<file path="config.mk">
export PLATFORM = asap7
export DESIGN_NAME = spi_tx_queue
export DESIGN_NICKNAME = d
export VERILOG_FILES = /design/src/rtl/spi_tx_queue.sv
export SDC_FILE = /design/constraint.sdc
export NUM_CORES = 1
export LEC_CHECK = 0
export BUFFER_PORTS_ARGS = -buffer_cell BUFx2_ASAP7_75t_R
export CAP_MARGIN = 20
export CORE_ASPECT_RATIO = 1.25
export CORE_MARGIN = 1
export CORE_UTILIZATION = 40
export CORNER = BC
export CTS_BUF_LIST = BUFx8_ASAP7_75t_R
export DETAILED_ROUTE_END_ITERATION = 10
export GPL_ROUTABILITY_DRIVEN = 0
export PLACE_DENSITY_LB_ADDON = 0.3
export SYNTH_ARGS = -nofsm -noshare
export SYNTH_HDL_FRONTEND = slang
export SYNTH_SLANG_ARGS = --single-unit
</file>
<file path="constraint.sdc">
# times in ps, capacitances in fF
create_clock -name wb_clk_i -period 250 [get_ports wb_clk_i]
set_clock_uncertainty 20 [all_clocks]
set_input_delay 37.5 -clock wb_clk_i [delete_from_list [all_inputs] [get_ports wb_clk_i]]
set_output_delay 37.5 -clock wb_clk_i [all_outputs]
set_load 0.5 [all_outputs]
</file>
<file path="src/rtl/spi_tx_queue.sv">
// spi_tx_queue: TX FIFO plus auto-sequencer feeding spi_shift/spi_clk_gen.
// Each queued word is latched into spi_shift, go is raised, the end of the
// transfer is awaited and the parallel receive word is captured.
// Ports:
//   wb_clk_i, wb_rst_i          clock, async active-high reset
//   i_push, i_push_dat          enqueue strobe and word
//   o_full, o_empty, o_level    FIFO status
//   o_tx_ovf, i_ovf_clr         sticky push-while-full flag and its clear
//   i_enable                    allow new transfers to start
//   o_latch, o_tx_dat, o_go     load strobes, word and start to spi_shift
//   i_tip, i_rx_dat             transfer-in-progress and receive word
//   o_rx_dat, o_rx_valid        captured receive word and unread flag
//   i_rx_ack, o_rx_ovr          host consume strobe, sticky overrun flag
//   i_irq_clr, o_irq            queue-drained interrupt and its clear
// Build option: define SPI_TXQ_IRQ_EN to enable o_irq; otherwise it is tied 0.
module spi_tx_queue #(
    parameter int DATA_W = 32,
    parameter int DEPTH  = 8,
    parameter int AW     = 3
) (
    input  logic              wb_clk_i,
    input  logic              wb_rst_i,
    input  logic              i_push,
    input  logic [DATA_W-1:0] i_push_dat,
    output logic              o_full,
    output logic              o_empty,
    output logic [AW:0]       o_level,
    output logic              o_tx_ovf,
    input  logic              i_ovf_clr,
    input  logic              i_enable,
    output logic [3:0]        o_latch,
    output logic [DATA_W-1:0] o_tx_dat,
    output logic              o_go,
    input  logic              i_tip,
    input  logic [DATA_W-1:0] i_rx_dat,
    output logic [DATA_W-1:0] o_rx_dat,
    output logic              o_rx_valid,
    input  logic              i_rx_ack,
    output logic              o_rx_ovr,
    input  logic              i_irq_clr,
    output logic              o_irq
);

    typedef enum logic [2:0] {
        IDLE, LOAD, START, BUSY, DONE
    } state_t;

    state_t state_q, state_d;

    logic [DATA_W-1:0] mem_q [DEPTH];
    logic [AW-1:0]     wr_ptr_q, wr_ptr_d;
    logic [AW-1:0]     rd_ptr_q, rd_ptr_d;
    logic [AW:0]       level_q, level_d;
    logic              full_q, full_d;
    logic              empty_q, empty_d;
    logic              tx_ovf_q, tx_ovf_d;
    logic              latch_q, latch_d;
    logic [DATA_W-1:0] tx_dat_q, tx_dat_d;
    logic              go_q, go_d;
    logic [DATA_W-1:0] rx_dat_q, rx_dat_d;
    logic              rx_valid_q, rx_valid_d;
    logic              rx_ovr_q, rx_ovr_d;
    logic              irq_q, irq_d;

    logic push_ok;
    logic pop;
    logic capture;

    // A push into a full queue is dropped even if LOAD frees a slot this cycle.
    assign push_ok = i_push & ~full_q;
    assign pop     = (state_q == LOAD);
    assign capture = (state_q == DONE);

    always_comb begin
        state_d  = state_q;
        wr_ptr_d = wr_ptr_q + (push_ok ? AW'(1) : AW'(0));
        rd_ptr_d = rd_ptr_q + (pop ? AW'(1) : AW'(0));
        level_d  = level_q + (AW+1)'(push_ok) - (AW+1)'(pop);
        full_d   = (level_d == (AW+1)'(DEPTH));
        empty_d  = (level_d == '0);

        tx_ovf_d = tx_ovf_q;
        if (i_ovf_clr)
            tx_ovf_d = 1'b0;
        if (i_push && full_q)
            tx_ovf_d = 1'b1;

        unique case (state_q)
            IDLE:  if (i_enable && !empty_q && !i_tip) state_d = LOAD;
            LOAD:  state_d = START;
            START: if (i_tip) state_d = BUSY;
            BUSY:  if (!i_tip) state_d = DONE;
            DONE:  state_d = IDLE;
            default: state_d = IDLE;
        endcase

        // Strobes are registered decodes of the state being entered, so they
        // line up exactly with LOAD and START.
        latch_d  = (state_d == LOAD);
        tx_dat_d = latch_d ? mem_q[rd_ptr_q] : '0;
        go_d     = (state_d == START);

        rx_dat_d   = rx_dat_q;
        rx_valid_d = rx_valid_q;
        rx_ovr_d   = rx_ovr_q;
        if (i_ovf_clr)
            rx_ovr_d = 1'b0;
        if (capture) begin
            rx_dat_d   = i_rx_dat;
            rx_valid_d = 1'b1;
            if (rx_valid_q && !i_rx_ack)
                rx_ovr_d = 1'b1;
        end else if (i_rx_ack) begin
            rx_valid_d = 1'b0;
        end

`ifdef SPI_TXQ_IRQ_EN
        irq_d = irq_q;
        if (i_irq_clr)
            irq_d = 1'b0;
        if (capture && empty_q)
            irq_d = 1'b1;
`else
        irq_d = 1'b0;
`endif
    end

`ifndef SPI_TXQ_IRQ_EN
    logic unused_irq_clr;
    assign unused_irq_clr = i_irq_clr;
`endif

    always_ff @(posedge wb_clk_i) begin
        if (push_ok)
            mem_q[wr_ptr_q] <= i_push_dat;
    end

    always_ff @(posedge wb_clk_i or posedge wb_rst_i) begin
        if (wb_rst_i) begin
            state_q    <= IDLE;
            wr_ptr_q   <= '0;
            rd_ptr_q   <= '0;
            level_q    <= '0;
            full_q     <= 1'b0;
            empty_q    <= 1'b1;
            tx_ovf_q   <= 1'b0;
            latch_q    <= 1'b0;
            tx_dat_q   <= '0;
            go_q       <= 1'b0;
            rx_dat_q   <= '0;
            rx_valid_q <= 1'b0;
            rx_ovr_q   <= 1'b0;
            irq_q      <= 1'b0;
        end else begin
            state_q    <= state_d;
            wr_ptr_q   <= wr_ptr_d;
            rd_ptr_q   <= rd_ptr_d;
            level_q    <= level_d;
            full_q     <= full_d;
            empty_q    <= empty_d;
            tx_ovf_q   <= tx_ovf_d;
            latch_q    <= latch_d;
            tx_dat_q   <= tx_dat_d;
            go_q       <= go_d;
            rx_dat_q   <= rx_dat_d;
            rx_valid_q <= rx_valid_d;
            rx_ovr_q   <= rx_ovr_d;
            irq_q      <= irq_d;
        end
    end

    assign o_full     = full_q;
    assign o_empty    = empty_q;
    assign o_level    = level_q;
    assign o_tx_ovf   = tx_ovf_q;
    assign o_latch    = {4{latch_q}};
    assign o_tx_dat   = tx_dat_q;
    assign o_go       = go_q;
    assign o_rx_dat   = rx_dat_q;
    assign o_rx_valid = rx_valid_q;
    assign o_rx_ovr   = rx_ovr_q;
    assign o_irq      = irq_q;

endmodule

</file>
**Yosys cells after proc, flatten, opt, wreduce, memory -nomap -nowiden**

Memory sizes are Yosys's and may differ from the RTL's.
Cells that the tools add are included.

- Memory bits (writable): 256
- Memories: 1
- Flip-flop bits (word level): 84
- Output and inout bits: 79

- Equality and inequality tests: 7
- Bitwise operators: 2
- Add/subtract/negate cells: 4
- Reduce and logical (&&, ||, !) cells: 11
- Multiplexer cells: 16

Memories:

| memory | words | bits a word | rd ports | clocked after Yosys merged registers in | wr ports | line | source |
|---|---|---|---|---|---|---|---|
| mem_q | 8 | 32 | 1 | 0 | 1 | 50 | `logic [DATA_W-1:0] mem_q [DEPTH];` |

Operator list:

| operator | count |
|---|---|
| 32-bit 2-to-1 mux | 1 |
| 3-bit case mux with 4 select lines | 1 |
| 1-bit 2-to-1 mux | 11 |
| 3-bit by 2-bit == test with 1-bit output, second input constant | 3 |
| 3-bit 2-to-1 mux | 3 |
| 3-bit by 1-bit adder with 3-bit output | 2 |
| 3-bit by 1-bit == test with 1-bit output, second input constant | 2 |
| 4-bit by 1-bit adder with 4-bit output | 1 |
| 4-bit == test, second input constant | 1 |
| 1-bit logical AND | 4 |
| 4-bit zero test | 1 |
| 2-bit nonzero test | 2 |
| 4-bit by 1-bit subtractor with 4-bit output | 1 |
| 3-bit == test, second input constant | 1 |
| 1-bit zero test | 3 |
| 3-bit zero test | 1 |
| 1-bit AND | 1 |
| 1-bit inverter | 1 |

**Longest topological paths before layout**

Gate-level depths: netlist (run 1).

- Word-level depth: 7
- Mapped depth: 9
- Gate-level depth less buffers: 8

**Worst setup path after synthesis (run 1)**

Ideal clock, no wire load.

- Path kind: register to register
- Start point: reg full_q, in the netlist o_full
- End point: reg empty_q, in the netlist o_empty
- Arrival time: 242.5 ps
- Buffers on the path: 0
- Stages on the path, launching flop included: 9
- Path slack: -27.4 ps
- Setup time: 15.0 ps
- Cells stage by stage: DFFASRHQNx1 AND2x4 OR4x2 AO21x1 FAx1 XNOR2x2 XNOR2x2 NOR2x1 AND5x2

- Longest elaborated chain between the ends: 5

RTL lines:

| what | line | source |
|---|---|---|
| start, declared | 54 | `logic full_q, full_d;` |
| start signal, assigned | 159 | `full_q <= full_d;` |
| 1-bit inverter | 70 | `assign push_ok = i_push & ~full_q;` |
| 1-bit AND | 70 |  |
| 4-bit by 1-bit adder with 4-bit output | 78 | `level_d = level_q + (AW+1)'(push_ok) - (AW+1)'(pop);` |
| 4-bit by 1-bit subtractor with 4-bit output | 78 |  |
| net level_d[2] | 53 | `logic [AW:0] level_q, level_d;` |
| 4-bit zero test | 80 | `empty_d = (level_d == '0);` |
| net empty_d | 55 | `logic empty_q, empty_d;` |
| end signal, assigned | 160 | `empty_q <= empty_d;` |
| end, declared | 55 |  |

The timed path passes the listed nets, and every way through them passes these cells.
A chain may end at the register's enable or synchronous reset.

**Worst setup path after layout (run 1)**

Same ends and word-level chain as after synthesis.

==> reports/results.txt, run 1 <==
The minimum period implied by the final worst setup slack was 250.7 ps; the number of cell rows was 96. The number of port buffers was 148. The tools report the number of synthesis warnings as 1.

The type of the worst setup path is flop to flop. Among all stages on the critical path, the largest delay is contributed by DFFASRHQNx1. The overall power came out at 11.00 mW. Sorting the synthesized cells by area gives the leading types as DFFHQNx1 (34%), DFFASRHQNx1 (14%), NAND2x1 (10%), OA211x2 (6.8%), AO21x1 (6.5%). The M3 capacity usage during global routing is 17.70%, and the final sum of negative setup slack is -0.6808 ps. The maximum buffer depth of the clock tree is 3. The slew at the pin closest to its max-slew limit came out at 134.9 ps.

The number of DRC markers after the initial detailed-route iteration is 221. A synthesized cell averages 0.1316 µm². Of the cells placed in the final design, the portion with a size suffix greater than 1 is 36.47%. The run gives 2193 as the final-stage net count. The number of clock buffers added by TritonCTS is 39. After detailed routing, the average wire length per cell comes to 1.945 µm. After detailed routing, the total wire length is 4549 µm.

The capturing element type of the critical path is a flop. The global-route total usage across every layer came out at 8.410%. For the worst-skew pair, the clock arrives at the later sink with an insertion delay of 63 ps. The total count of max-transition violations in the final report came out at 0. The leading area contributor after synthesis is DFFHQNx1. The count of nets left with antenna violations once routing finished came out at 0.

By area, the combinational part of the netlist is dominated by simple AND/OR/NAND/NOR gates. The maximum number of pins on one net before global-route repair came out at 108. Most numerous cell in the Yosys netlist: NAND2x1. Once the floorplan was initialized, standard cells occupied 40.59% of the core. In the global route stage, M2 resource usage came out at 19.79%. Data arrives at the worst endpoint at 280 ps.

The tree is rooted in a BUFx8. For this run the aggregate overflow at the end of global routing stands at 0. The die height is 28.21 µm.

The level count of the clock H-tree is 2. Once detailed placement completed, the half-perimeter wirelength came to 2751 µm. Traced cell by cell, the critical path runs through AND2x4, OR4x2, AO21x1, FAx1, XNOR2x2, XNOR2x2, NOR2x1, AND5x2. For this design the ratio of total power to cell area is 41680 nW/µm². The layout has 2678 filler cells. The via density per instance came out at 6.568. After global routing, the most crowded layer is M2. The first global-routing pass estimated 7237 µm of wire. The synthesized netlist devotes 0.4377% of its cell area to XOR and XNOR gates. The via count was 15360; the number of buffer and inverter stages on the critical path was 0. The clock drives 340 sinks. The instance count on the critical path works out to 8. In this run the most critical hold path is launched from i_push_dat[22]. In this run the worst path has a maximum fanout of 3. The multi-input combinational cells in the finished layout cover a total of 94.10 µm². STA puts the critical path data required time at 280 ps.

The tools report the critical register-to-register path endpoint as o_empty$_DFF_PP1_. The area of the die came out at 648.0 µm². STA classifies the critical path startpoint as a flop. Global routing consumed, on the M4 layer, 1.398% of the routing resources. Post-route fraction of the period consumed by the critical path: 100.3%. For hold timing, the worst endpoint is mem_q[5][22]$_DFFE_PP_. The path depth of the worst reg2reg path is 8. The checks that failed: setup timing. Setup repair after global routing could not meet its margin everywhere. The final worst setup slack was -0.6808 ps. The fraction of post-synthesis cell area in the top cell type by area was 33.95%; the number of diodes was 0. Of the total synthesized cell area, the portion taken by full adders, half adders and majority gates is 0.09284%. The worst ir drop on vdd is 13920 µV, and the number of distinct library cell variants in the gate-level netlist after synthesis is 37. Max-cap violations in this run came to 0.

The flow ran to the end, but the final reports show violations. The compound-gate portion of the synthesized area is 20.03%. Before antenna repair, the detailed router went through 4 iterations.

In the final layout, flip-flops and latches occupy 106.5 µm². OpenSTA, run right after detailed placement, puts the worst setup slack at -6.751 ps. The cell count after synthesis came out at 1671.

The tools report the register-to-register setup slack as -0.7 ps. The post-CTS clock slew at the launch and capture registers of the worst setup and hold paths was 12 ps; the sequential-to-total area share from yosys stat was 48.44%. Grouping stages by cell kind, the critical path spends the most delay in simple AND/OR/NAND/NOR gates. TritonCTS built the clock tree.

The logs give 151 for the top-level port count and 0 for the number of failing hold endpoints at the final stage. After detailed routing, the number of remaining DRC violations is 0. The simple logic cell fraction of the synthesized area works out to 22.22%. The worst register-to-register path begins at o_full$_DFF_PP0_. The analysis attributes to cell leakage a power of 150.9 nW. The start point of the critical path is o_full$_DFF_PP0_. Along the worst hold path, the cell count comes to 4. The min-delay analysis places its worst path in the category input pin to flop. Sorting the synthesized cells by how often they occur yields NAND2x1 (260), DFFHQNx1 (256), INVx1 (215), AO21x1 (163), NOR2x1 (162).

Among all flip-flop cells after synthesis, the most frequent one is DFFHQNx1. For the number of global-route vias before repair, the log shows 14510. The synthesis-to-finish area growth is 20.06%, and the core area is 541.7 µm². The die is 22.97 µm wide. The cell area after synthesis was 219.9 µm². In this run the tightest slew margin relative to its limit is 57.85%. For the number of buffers added for setup after CTS, the log shows 0. In this design, the critical path's most frequently occurring cell is XNOR2x2.

The largest single stage delay on the critical path is 45 ps. The tools report the total setup violations reported at the end of the flow as 1. Of all flip-flops after synthesis, the portion carrying an async set or reset was 24.71%.

Counting flops and latches in the post-synthesis netlist gives 340. For this run, the top clock speed supported by timing is 3989 MHz.
==> worst register-to-register path: stages (launching register included) <==
cell         delay (ps)
DFFASRHQNx1          45
AND2x4               18
OR4x2                33
AO21x1               19
FAx1                 18
XNOR2x2              25
XNOR2x2              27
NOR2x1                9
AND5x2               23
==> through the flow <==
step,cells,utilization [%],hold slack (ps),cell area [µm²]
floorplan,1754,-,13.05,223.5
detailed placement,2031,43.82,18.09,237.4
global route,2339,48.73,0.1876,264.0
CTS,2339,48.73,0.02522,264.0
finish,2339,48.73,3.179,264.0
global placement,2031,43.82,17.78,237.4
==> timing repair <==
item	4_1_cts	5_1_grt
hold endpoints to repair	310	0
setup endpoints to repair	1	2
pin swaps	0	1
hold buffers	240	0
gates resized for setup	0	0
==> metal layers <==
metal  vias up  routed length [µm]
M7           -                   0
M2        8398                1813
M5           0                 137
M6           0                   0
M4         132                 322
M3         619                2276
M1        6214                   -
==> cells by family (layout without fill, tap and decap cells) <==
kind of cell	count (synthesis)	in the layout
and+or+nand+nor	551	551
xor gates and xnor gates	6	6
adders and majority gates	1	1
buffers and inverters	340	733
other	2	85
DFF	340	340
AOI/OAI and AO/OA	431	431
==> layout by cell type (no fill, tap or decap), drive strengths merged, types with 6 or more instances in the layout <==
master and instances:
AND3 36, AND4 6, AO21 163, BUF 492, DFFASRHQN 84, DFFHQN 256, INV 240, NAND2 260
NOR2 162, OA21 129, OA211 128, OR3 70, TIEHI 84
==> registers in the layout, indices dropped and copies added (netlist names) <==
| name | cells |
|---|---|
| mem_q | 256 |
| o_level | 4 |
| o_empty | 1 |
| o_full | 1 |
| state_q | 3 |
| wr_ptr_q | 3 |
| o_rx_valid | 1 |
| rd_ptr_q | 3 |
| latch_q | 1 |
| o_tx_dat | 32 |
| o_tx_ovf | 1 |
| o_rx_ovr | 1 |
| o_go | 1 |
| o_rx_dat | 32 |
==> final cells by class <==
type,instances,share of cell area (%)
repair buffers,448,13.41
inverters,217,3.624
well taps,192,2.121
tie cells,85,1.409
clock buffers,44,2.916
multi-input cells,989,35.65
clock inverters,24,0.5247
flip-flops and latches,340,40.34
==> where the power goes <==
part | switching, mW | internal, mW | total, mW
Clock | 0.719 | 0.818 | 1.54
Sequential | 0.732 | 3.70 | 4.44
Combinational | 2.16 | 2.87 | 5.03
==> how the worst max path moves through the flow <==
stage                             end  slack [ps]
floorplan           o_empty$_DFF_PP1_         -15
global placement    o_empty$_DFF_PP1_          -8
detailed placement  o_empty$_DFF_PP1_          -7
CTS                 o_empty$_DFF_PP1_          -1
global route        o_empty$_DFF_PP1_          -5
finish              o_empty$_DFF_PP1_        -0.7
No activity file was read; power rests on OpenSTA's default activity.
==> run 2: changes to the inputs <==
--- a/config.mk
+++ b/config.mk
@@ -7,9 +7,11 @@
 export LEC_CHECK = 0
 export BUFFER_PORTS_ARGS = -buffer_cell BUFx2_ASAP7_75t_R
 export CAP_MARGIN = 20
+export CELL_PAD_IN_SITES_DETAIL_PLACEMENT = 1
+export CELL_PAD_IN_SITES_GLOBAL_PLACEMENT = 2
 export CORE_ASPECT_RATIO = 1.25
 export CORE_MARGIN = 1
-export CORE_UTILIZATION = 40
+export CORE_UTILIZATION = 37
 export CORNER = BC
 export CTS_BUF_LIST = BUFx8_ASAP7_75t_R
 export DETAILED_ROUTE_END_ITERATION = 10
==> reports/results.txt, run 2 (same netlist as run 1, synthesis figures left out) <==
The tools report the number of diodes as 0. Counting instances, the worst hold path has a depth of 6. The logs give 15860 for the via count and 12620 µV for the worst ir drop on vdd. The largest single stage delay on the critical path is 44 ps. The run gives 2 as the level count of the clock H-tree.

The instance count on the critical path works out to 8. The cell that appears most often on the critical path is XNOR2x2. The slew at the pin closest to its max-slew limit is 89.24 ps.

The design draws 11.13 mW. The type of the worst setup path was flop to flop. Of the cells placed in the final design, the portion with a size suffix greater than 1 is 37.65%.

For the number of global-route vias before repair, the log shows 15390. The area of the die was 696.3 µm²; the leakage dissipation was 152.9 nW. The type of the most critical hold path is input pin to flop.

The utilization after layout is 45.46%. Measured along the y axis, the die boundary spans 29.25 µm. Ranked by flip-flop count, first place goes to mem_q.

For the area of placed instances, the log shows 237.5 µm². In the layout the commonest cells are BUFx2 (423), NAND2x1 (260), DFFHQNx1 (256), INVx1 (237), AO21x1 (163). The tools report the post-route DRC violation count as 0. The capturing element type of the critical path was a flop.

In this run the worst setup path begins at o_full$_DFF_PP0_. Following the worst setup path forward leads to its endpoint at o_empty$_DFF_PP1_. The number of cells on the worst reg-to-reg path is 8. The register with the most flip-flops in the layout has 256 of them.

The post-route fraction of the period consumed by the critical path came out at 99.62%. The clock reaches the later pin of the worst-skew pair after 64 ps. The slowest stage of the critical path belongs to the cell DFFASRHQNx1. The maximum buffer depth of the clock tree came out at 3.

The number of buffer and inverter stages on the critical path works out to 0. The total area of multi-input combinational cells is 94.10 µm². The flow ran to the end, and the final reports show no timing, DRC or antenna violations. The signal on the critical path passes through AND2x4, OR4x2, AO21x1, FAx1, XNOR2x2, XNOR2x2, NOR2x1, AND5x2. For the maximum number of pins on one net before global-route repair, the log shows 41. After layout, the worst setup slack is 0.9465 ps.

For the total setup violations reported at the end of the flow, the log shows 0. After detailed routing, the number of vias per cell comes to 6.632. The minimum period implied by the final worst setup slack came out at 249.1 ps. Timing analysis after detailed placement gives a worst setup slack of -7.376 ps. The tools report the number of DRC markers after the initial detailed-route iteration as 286. Grouping stages by cell kind, the critical path spends the most delay in simple AND/OR/NAND/NOR gates. For the number of routed nets with antenna violations, the log shows 0.

Summed over all nets, the half-perimeter wirelength after detailed placement is 3070 µm. The startpoint of the worst-slack reg-to-reg timing path is o_full$_DFF_PP0_. For the routed wire length, the log shows 5176 µm. For the count of fill cells added during filler insertion, the log shows 3872.

The die is 23.80 µm wide. The area used by sequential logic in the layout came out at 106.5 µm². The worst setup path is launched from a flop. For the tightest slew margin relative to the limit, the log shows 72.11%.

Counting the buffers created by CTS gives 40. From synthesis to final layout, the design area changed by 21.50%. The final sum of negative setup slack came out at 0 ps. Based on the critical path, the design can be clocked at up to 4015 MHz. The number of port buffers came out at 148.

The mean routed wirelength per cell is 2.165 µm, and the iteration count of the initial detailed-routing pass is 3. The number of failing hold endpoints at the final stage came out at 0. STA puts the critical path data required time at 281 ps.

Summed over all layers, the global routing overflow is 0. The floorplan has 100 rows. In this run the register-to-register setup slack is 0.9 ps. In this run the clock root is driven by a BUFx8. Global routing used 8.908% of the available tracks across all layers. In this run the power density over the cells is 41680 nW/µm². The endpoint identified for the worst register-to-register timing path is o_empty$_DFF_PP1_. For the total count of max-transition violations in the final report, the log shows 0. The top-level port count came out at 151.

The tool flagged a number of max-cap violations equal to 0. The run gives 2232 as the final-stage net count. The initial standard-cell utilization of the core came out at 37.42%.

The core area was 587.6 µm²; the post-CTS clock slew at the launch and capture registers of the worst setup and hold paths was 11 ps. Setup repair after global routing could not meet its margin everywhere. At the worst endpoint, the arrival time is 281 ps. The tools report the first-pass GRT wire length as 8047 µm.

TritonCTS built the clock tree. The most common library cell in the layout ignoring fill and taps was BUFx2. Along the worst path, the maximum fanout reaches 3. The clock sink count is 340. For the total non-filler cell area in the finished layout, the log shows 267.1 µm².
==> run 2: final cells by class <==
type / count / share of cell area (%)
tap: 200 / 2.183
tie: 85 / 1.392
timing repair buffer: 486 / 14.15
clock buffer: 48 / 3.144
multi-input combinational: 989 / 35.23
sequential: 340 / 39.87
clock inverter: 26 / 0.4530
inverter: 217 / 3.581
==> run 2: how the worst min path moves through the flow <==
stage,start,endpoint
floorplan,i_ovf_clr,o_rx_ovr$_DFF_PP0_
global placement,o_rx_ovr$_DFF_PP0_,o_rx_ovr$_DFF_PP0_
detailed placement,o_rx_ovr$_DFF_PP0_,o_rx_ovr$_DFF_PP0_
CTS,i_ovf_clr,o_rx_ovr$_DFF_PP0_
global route,i_ovf_clr,o_rx_ovr$_DFF_PP0_
finish,i_ovf_clr,o_rx_ovr$_DFF_PP0_
==> run 2: timing repair <==
item | CTS | global route
gates resized for setup | 0 | 0
hold endpoints to repair | 367 | 0
hold buffers | 275 | 0
setup buffers | 0 | 0
endpoints found under the setup margin | 0 | 2
==> run 2: metrics by stage <==
| step | std cells | hold WS, ps |
|---|---|---|
| CTS | 2391 | 1.773 |
| finish | 2391 | 7.599 |
| global placement | 2042 | 18.19 |
| detailed placement | 2042 | 18.51 |
| global route | 2391 | 3.836 |
| floorplan | 1754 | 13.05 |
==> run 2: power breakdown <==
group	internal, mW	switching [mW]
logic	2.86	2.21
registers	3.70	0.729
clock network	0.889	0.747
total	7.45	3.68
==> run 2: metal layers <==
layer | global-route usage, % | up-vias | wire length (µm)
M7 | 0 | - | 0
M4 | 1.689 | 127 | 311
M1 | - | 6297 | -
M6 | 0 | 0 | 0
M2 | 20.77 | 8887 | 2128
M3 | 18.92 | 545 | 2600
M5 | 1.865 | 0 | 136
==> run 2: worst reg2reg max path: cells and delay by family, from the launching register on <==
kind | cells | stage delay [ps]
flops | 1 | 44
fa+ha+maj | 1 | 19
compound gates | 1 | 19
simple gates | 4 | 82
xor+xnor | 2 | 53
==> run 3: changes to the inputs <==
--- a/config.mk
+++ b/config.mk
@@ -5,6 +5,7 @@
 export SDC_FILE = /design/constraint.sdc
 export NUM_CORES = 1
 export LEC_CHECK = 0
+export ABC_AREA = 1
 export BUFFER_PORTS_ARGS = -buffer_cell BUFx2_ASAP7_75t_R
 export CAP_MARGIN = 20
 export CELL_PAD_IN_SITES_DETAIL_PLACEMENT = 1
==> reports/results.txt, run 3 <==
The run finished with clean final reports. The number of synthesis warnings was 1. After detailed routing, the average wire length per cell comes to 2.219 µm.

The via density per instance came out at 6.606. The tools report the final-stage net count as 2235. For the clock sink count, the log shows 340. The min-delay analysis places its worst path in the category input pin to async pin.

The tools report the total setup violations reported at the end of the flow as 0. Walking the worst path, the cells encountered are NAND2x2, NOR2x2, NAND2x2, AOI21x1, INVx2, FAx1, XOR2x2, XOR2x2, NOR2x1, OAI21x1, NOR2x1. The number of distinct library cell variants in the gate-level netlist after synthesis was 30.

Among all stages on the critical path, the largest delay is contributed by DFFASRHQNx1. The most flop-heavy register is mem_q. The tightest slew margin relative to the limit was 72.18%; the initial standard-cell utilization of the core was 37.29%. TritonCTS built the clock tree. Among all cell types in the netlist, the one instantiated most often is AO21x1. The endpoint arrival time on the critical path came out at 278 ps. The worst path uses 99.34% of the clock period. Portion of total power attributed to combinational logic: 45.8%. The worst path needs 248.3 ps of the cycle, external delays included. The mean cell area of the mapped netlist works out to 0.1305 µm².

The path depth of the worst reg2reg path came out at 11. The register with the most flip-flops in the layout has 256 of them. The area of placed instances was 239.8 µm². The core area was 597.9 µm².

The logs give 15390 for the number of global-route vias before repair and 1.657 ps for the final worst setup slack. The top-level port count was 151. Post-route DRC violation count: 0. The tools report the critical path data required time as 280 ps.

The number of buffers inserted during clock tree synthesis came out at 40. The clock network burns 16.0% of the power. The clock passes through at most 3 buffers.

The type of the worst setup path is flop to flop. Leaving out fill and tap cells, the most frequent cell in the layout is BUFx2. The tool flagged a number of max-cap violations equal to 0. The clock latency reported for the late side of the worst-skew pair is 64 ps. After detailed routing, the total wire length is 5312 µm.

For this run, the detailed router's first-pass iteration total came to 3. Startpoint class of the critical path: a flop. For the pin with the worst max-slew slack, the measured transition is 89.01 ps. The number of cell rows is 101, and the switching fraction of total power is 33.31%.

The total non-filler cell area in the finished layout is 267.4 µm². Worst ir drop on vdd: 11610 µV. The share of synthesized area in the top cell type comes to 33.48%.

The die is 23.96 µm wide. For the first-pass GRT wire length, the log shows 8325 µm. The layout has 3982 filler cells.

The leakage dissipation is 148.6 nW. The count of placed standard cells in the final layout, fillers left out came out at 2394. Entering global routing, the biggest net connects 65 pins. The longest individual stage delay on the worst path is 49 ps. The total count of max-transition violations in the final report came out at 0.

Summed over all nets, the half-perimeter wirelength after detailed placement is 3147 µm. Level count of the clock H-tree: 2. The biggest area contributor in the post-synthesis netlist is DFFHQNx1. Of all nets on the critical path, the largest fanout is 3. By area the synthesized netlist is led by DFFHQNx1 (33%), DFFASRHQNx1 (14%), AO21x1 (12%), OA21x2 (10%), NOR2x1 (6.9%).

Of all flip-flops after synthesis, the portion carrying an async set or reset was 24.71%. Setup repair after global routing could not meet its margin everywhere. Master cell of the clock root buffer: BUFx8. After detailed placement, the design holds a cell count of 2080.

Summing the sequential cell areas from Yosys gives 47.76% of the chip area. The logs give 3.497 mW for the switching component of the power and 223.0 µm² for the cell area after synthesis. Synthesis produced 1709 cells. The area growth from synthesis to layout is 19.93%. Timing analysis after detailed placement gives a worst setup slack of 1.609 ps.

For the number of failing hold endpoints at the final stage, the log shows 0. In the layout the commonest cells are BUFx2 (388), AO21x1 (303), DFFHQNx1 (256), INVx1 (231), OA21x2 (225). The dominant register cell in the synthesized netlist was DFFHQNx1. Power spread over the standard cell area amounts to 39260 nW/µm². For the worst hold margin, the log shows 3.763 ps. The internal power of the cells is 7.000 mW, and the ratio of cells with drive above 1 in the final layout is 35.40%. The share of total power in sequential cells was 38.2%.

The die height is 29.45 µm. After the first detailed-routing iteration, the DRC count stood at 247. The routed layout has 15820 vias. The number of port buffers is 148. The post-CTS clock slew at the launch and capture registers of the worst setup and hold paths works out to 12 ps.

0 antenna diodes ended up in the layout. The upper clock frequency limit is 4027 MHz. The worst setup path is captured at a flop. Once detail routing completed, the nets flagged for antenna violations numbered 0. Summed over all layers, the global routing overflow is 0. In this run, synthesis produced a sequential element count of 340. The global-route total usage across every layer was 9.160%. Counting instances in the post-synthesis netlist gives the leading cell types as AO21x1 (303), DFFHQNx1 (256), OA21x2 (225), INVx1 (215), NOR2x1 (175). The area of the die came out at 705.4 µm².
run 3: timing repair:
item / 4_1_cts / 5_1_grt
setup endpoints to repair: 1 / 2
pin swaps: 4 / 5
hold endpoints to repair: 328 / 0
setup buffers: 0 / 2
hold buffers: 240 / 0
resized for setup: 1 / 0
run 3: power groups by stage:
stage	logic, mW	clock network (mW)	registers (mW)
final	4.81	1.68	4.01
after global routing	5.07	1.78	4.05
after CTS	4.83	1.71	4.01
after detailed placement	4.62	0	4.07
after global placement	4.59	0	4.06
after floorplan	4.06	0	4.02
run 3: cells by family after synthesis:
| kind of cell | after synthesis | synth area share, % |
|---|---|---|
| and+or+nand+nor | 435 | 17.56 |
| adders and majority gates | 1 | 0.09155 |
| AOI/OAI and AO/OA | 588 | 25.20 |
| xor gates and xnor gates | 7 | 0.5035 |
| other | 2 | 0.03924 |
| DFF | 340 | 47.76 |
| buffers and inverters | 336 | 8.841 |
run 3: through the flow:
stage	util (%)	power, mW	TNS (ps)
after detailed placement	40.11	8.693	0
after CTS	44.69	10.55	0
final	44.72	10.50	0
after global placement	40.11	8.645	0
after global routing	44.72	10.90	-6.590
after floorplan	-	8.087	0
run 3: area by class of cell:
cell class	instances	area [µm²]	share of cell area, %
Clock buffer	51	8.923	3.337
Clock inverter	21	0.9769	0.3653
Inverter	217	9.564	3.577
Multi-Input combinational cell	1031	96.85	36.22
Sequential cell	340	106.5	39.83
Tap cell	202	5.890	2.203
Tie cell	85	3.718	1.390
Timing Repair Buffer	447	34.96	13.08
run 3: path summary, 6_finish.rpt:
check                                             from                endpoint  slack (ps)
max in group asynchronous                     wb_rst_i       o_empty$_DFF_PP1_         169
worst max-delay path              state_q[2]$_DFF_PP0_        o_full$_DFF_PP0_           2
worst min register to register  mem_q[7][15]$_DFFE_PP_  mem_q[7][15]$_DFFE_PP_          25
min in group wb_clk_i                         i_enable    state_q[0]$_DFF_PP0_           7
worst min-delay path                          wb_rst_i   o_tx_dat[9]$_DFF_PP0_           4
worst max register to register    state_q[2]$_DFF_PP0_        o_full$_DFF_PP0_           2
run 3: per-layer routing:
layer / wire [µm] / part of all wire [%] / vias to the layer above / GRT usage, %
M7: 0 / 0 / - / 0
M6: 0 / 0 / 0 / 0
M5: 115 / 2.2 / 0 / 1.717
M4: 315 / 5.9 / 111 / 1.978
M3: 2701 / 51 / 529 / 19.89
M2: 2180 / 41 / 8870 / 20.76
M1: - / - / 6305 / -
run 3: critical path, delay by kind of cell (launching register included):
kind | cells | cell delay (ps)
adders and majority gates | 1 | 14
xor gates and xnor gates | 2 | 49
DFF | 1 | 49
buffers and inverters | 1 | 8
AOI/OAI and AO/OA | 2 | 25
and+or+nand+nor | 5 | 65
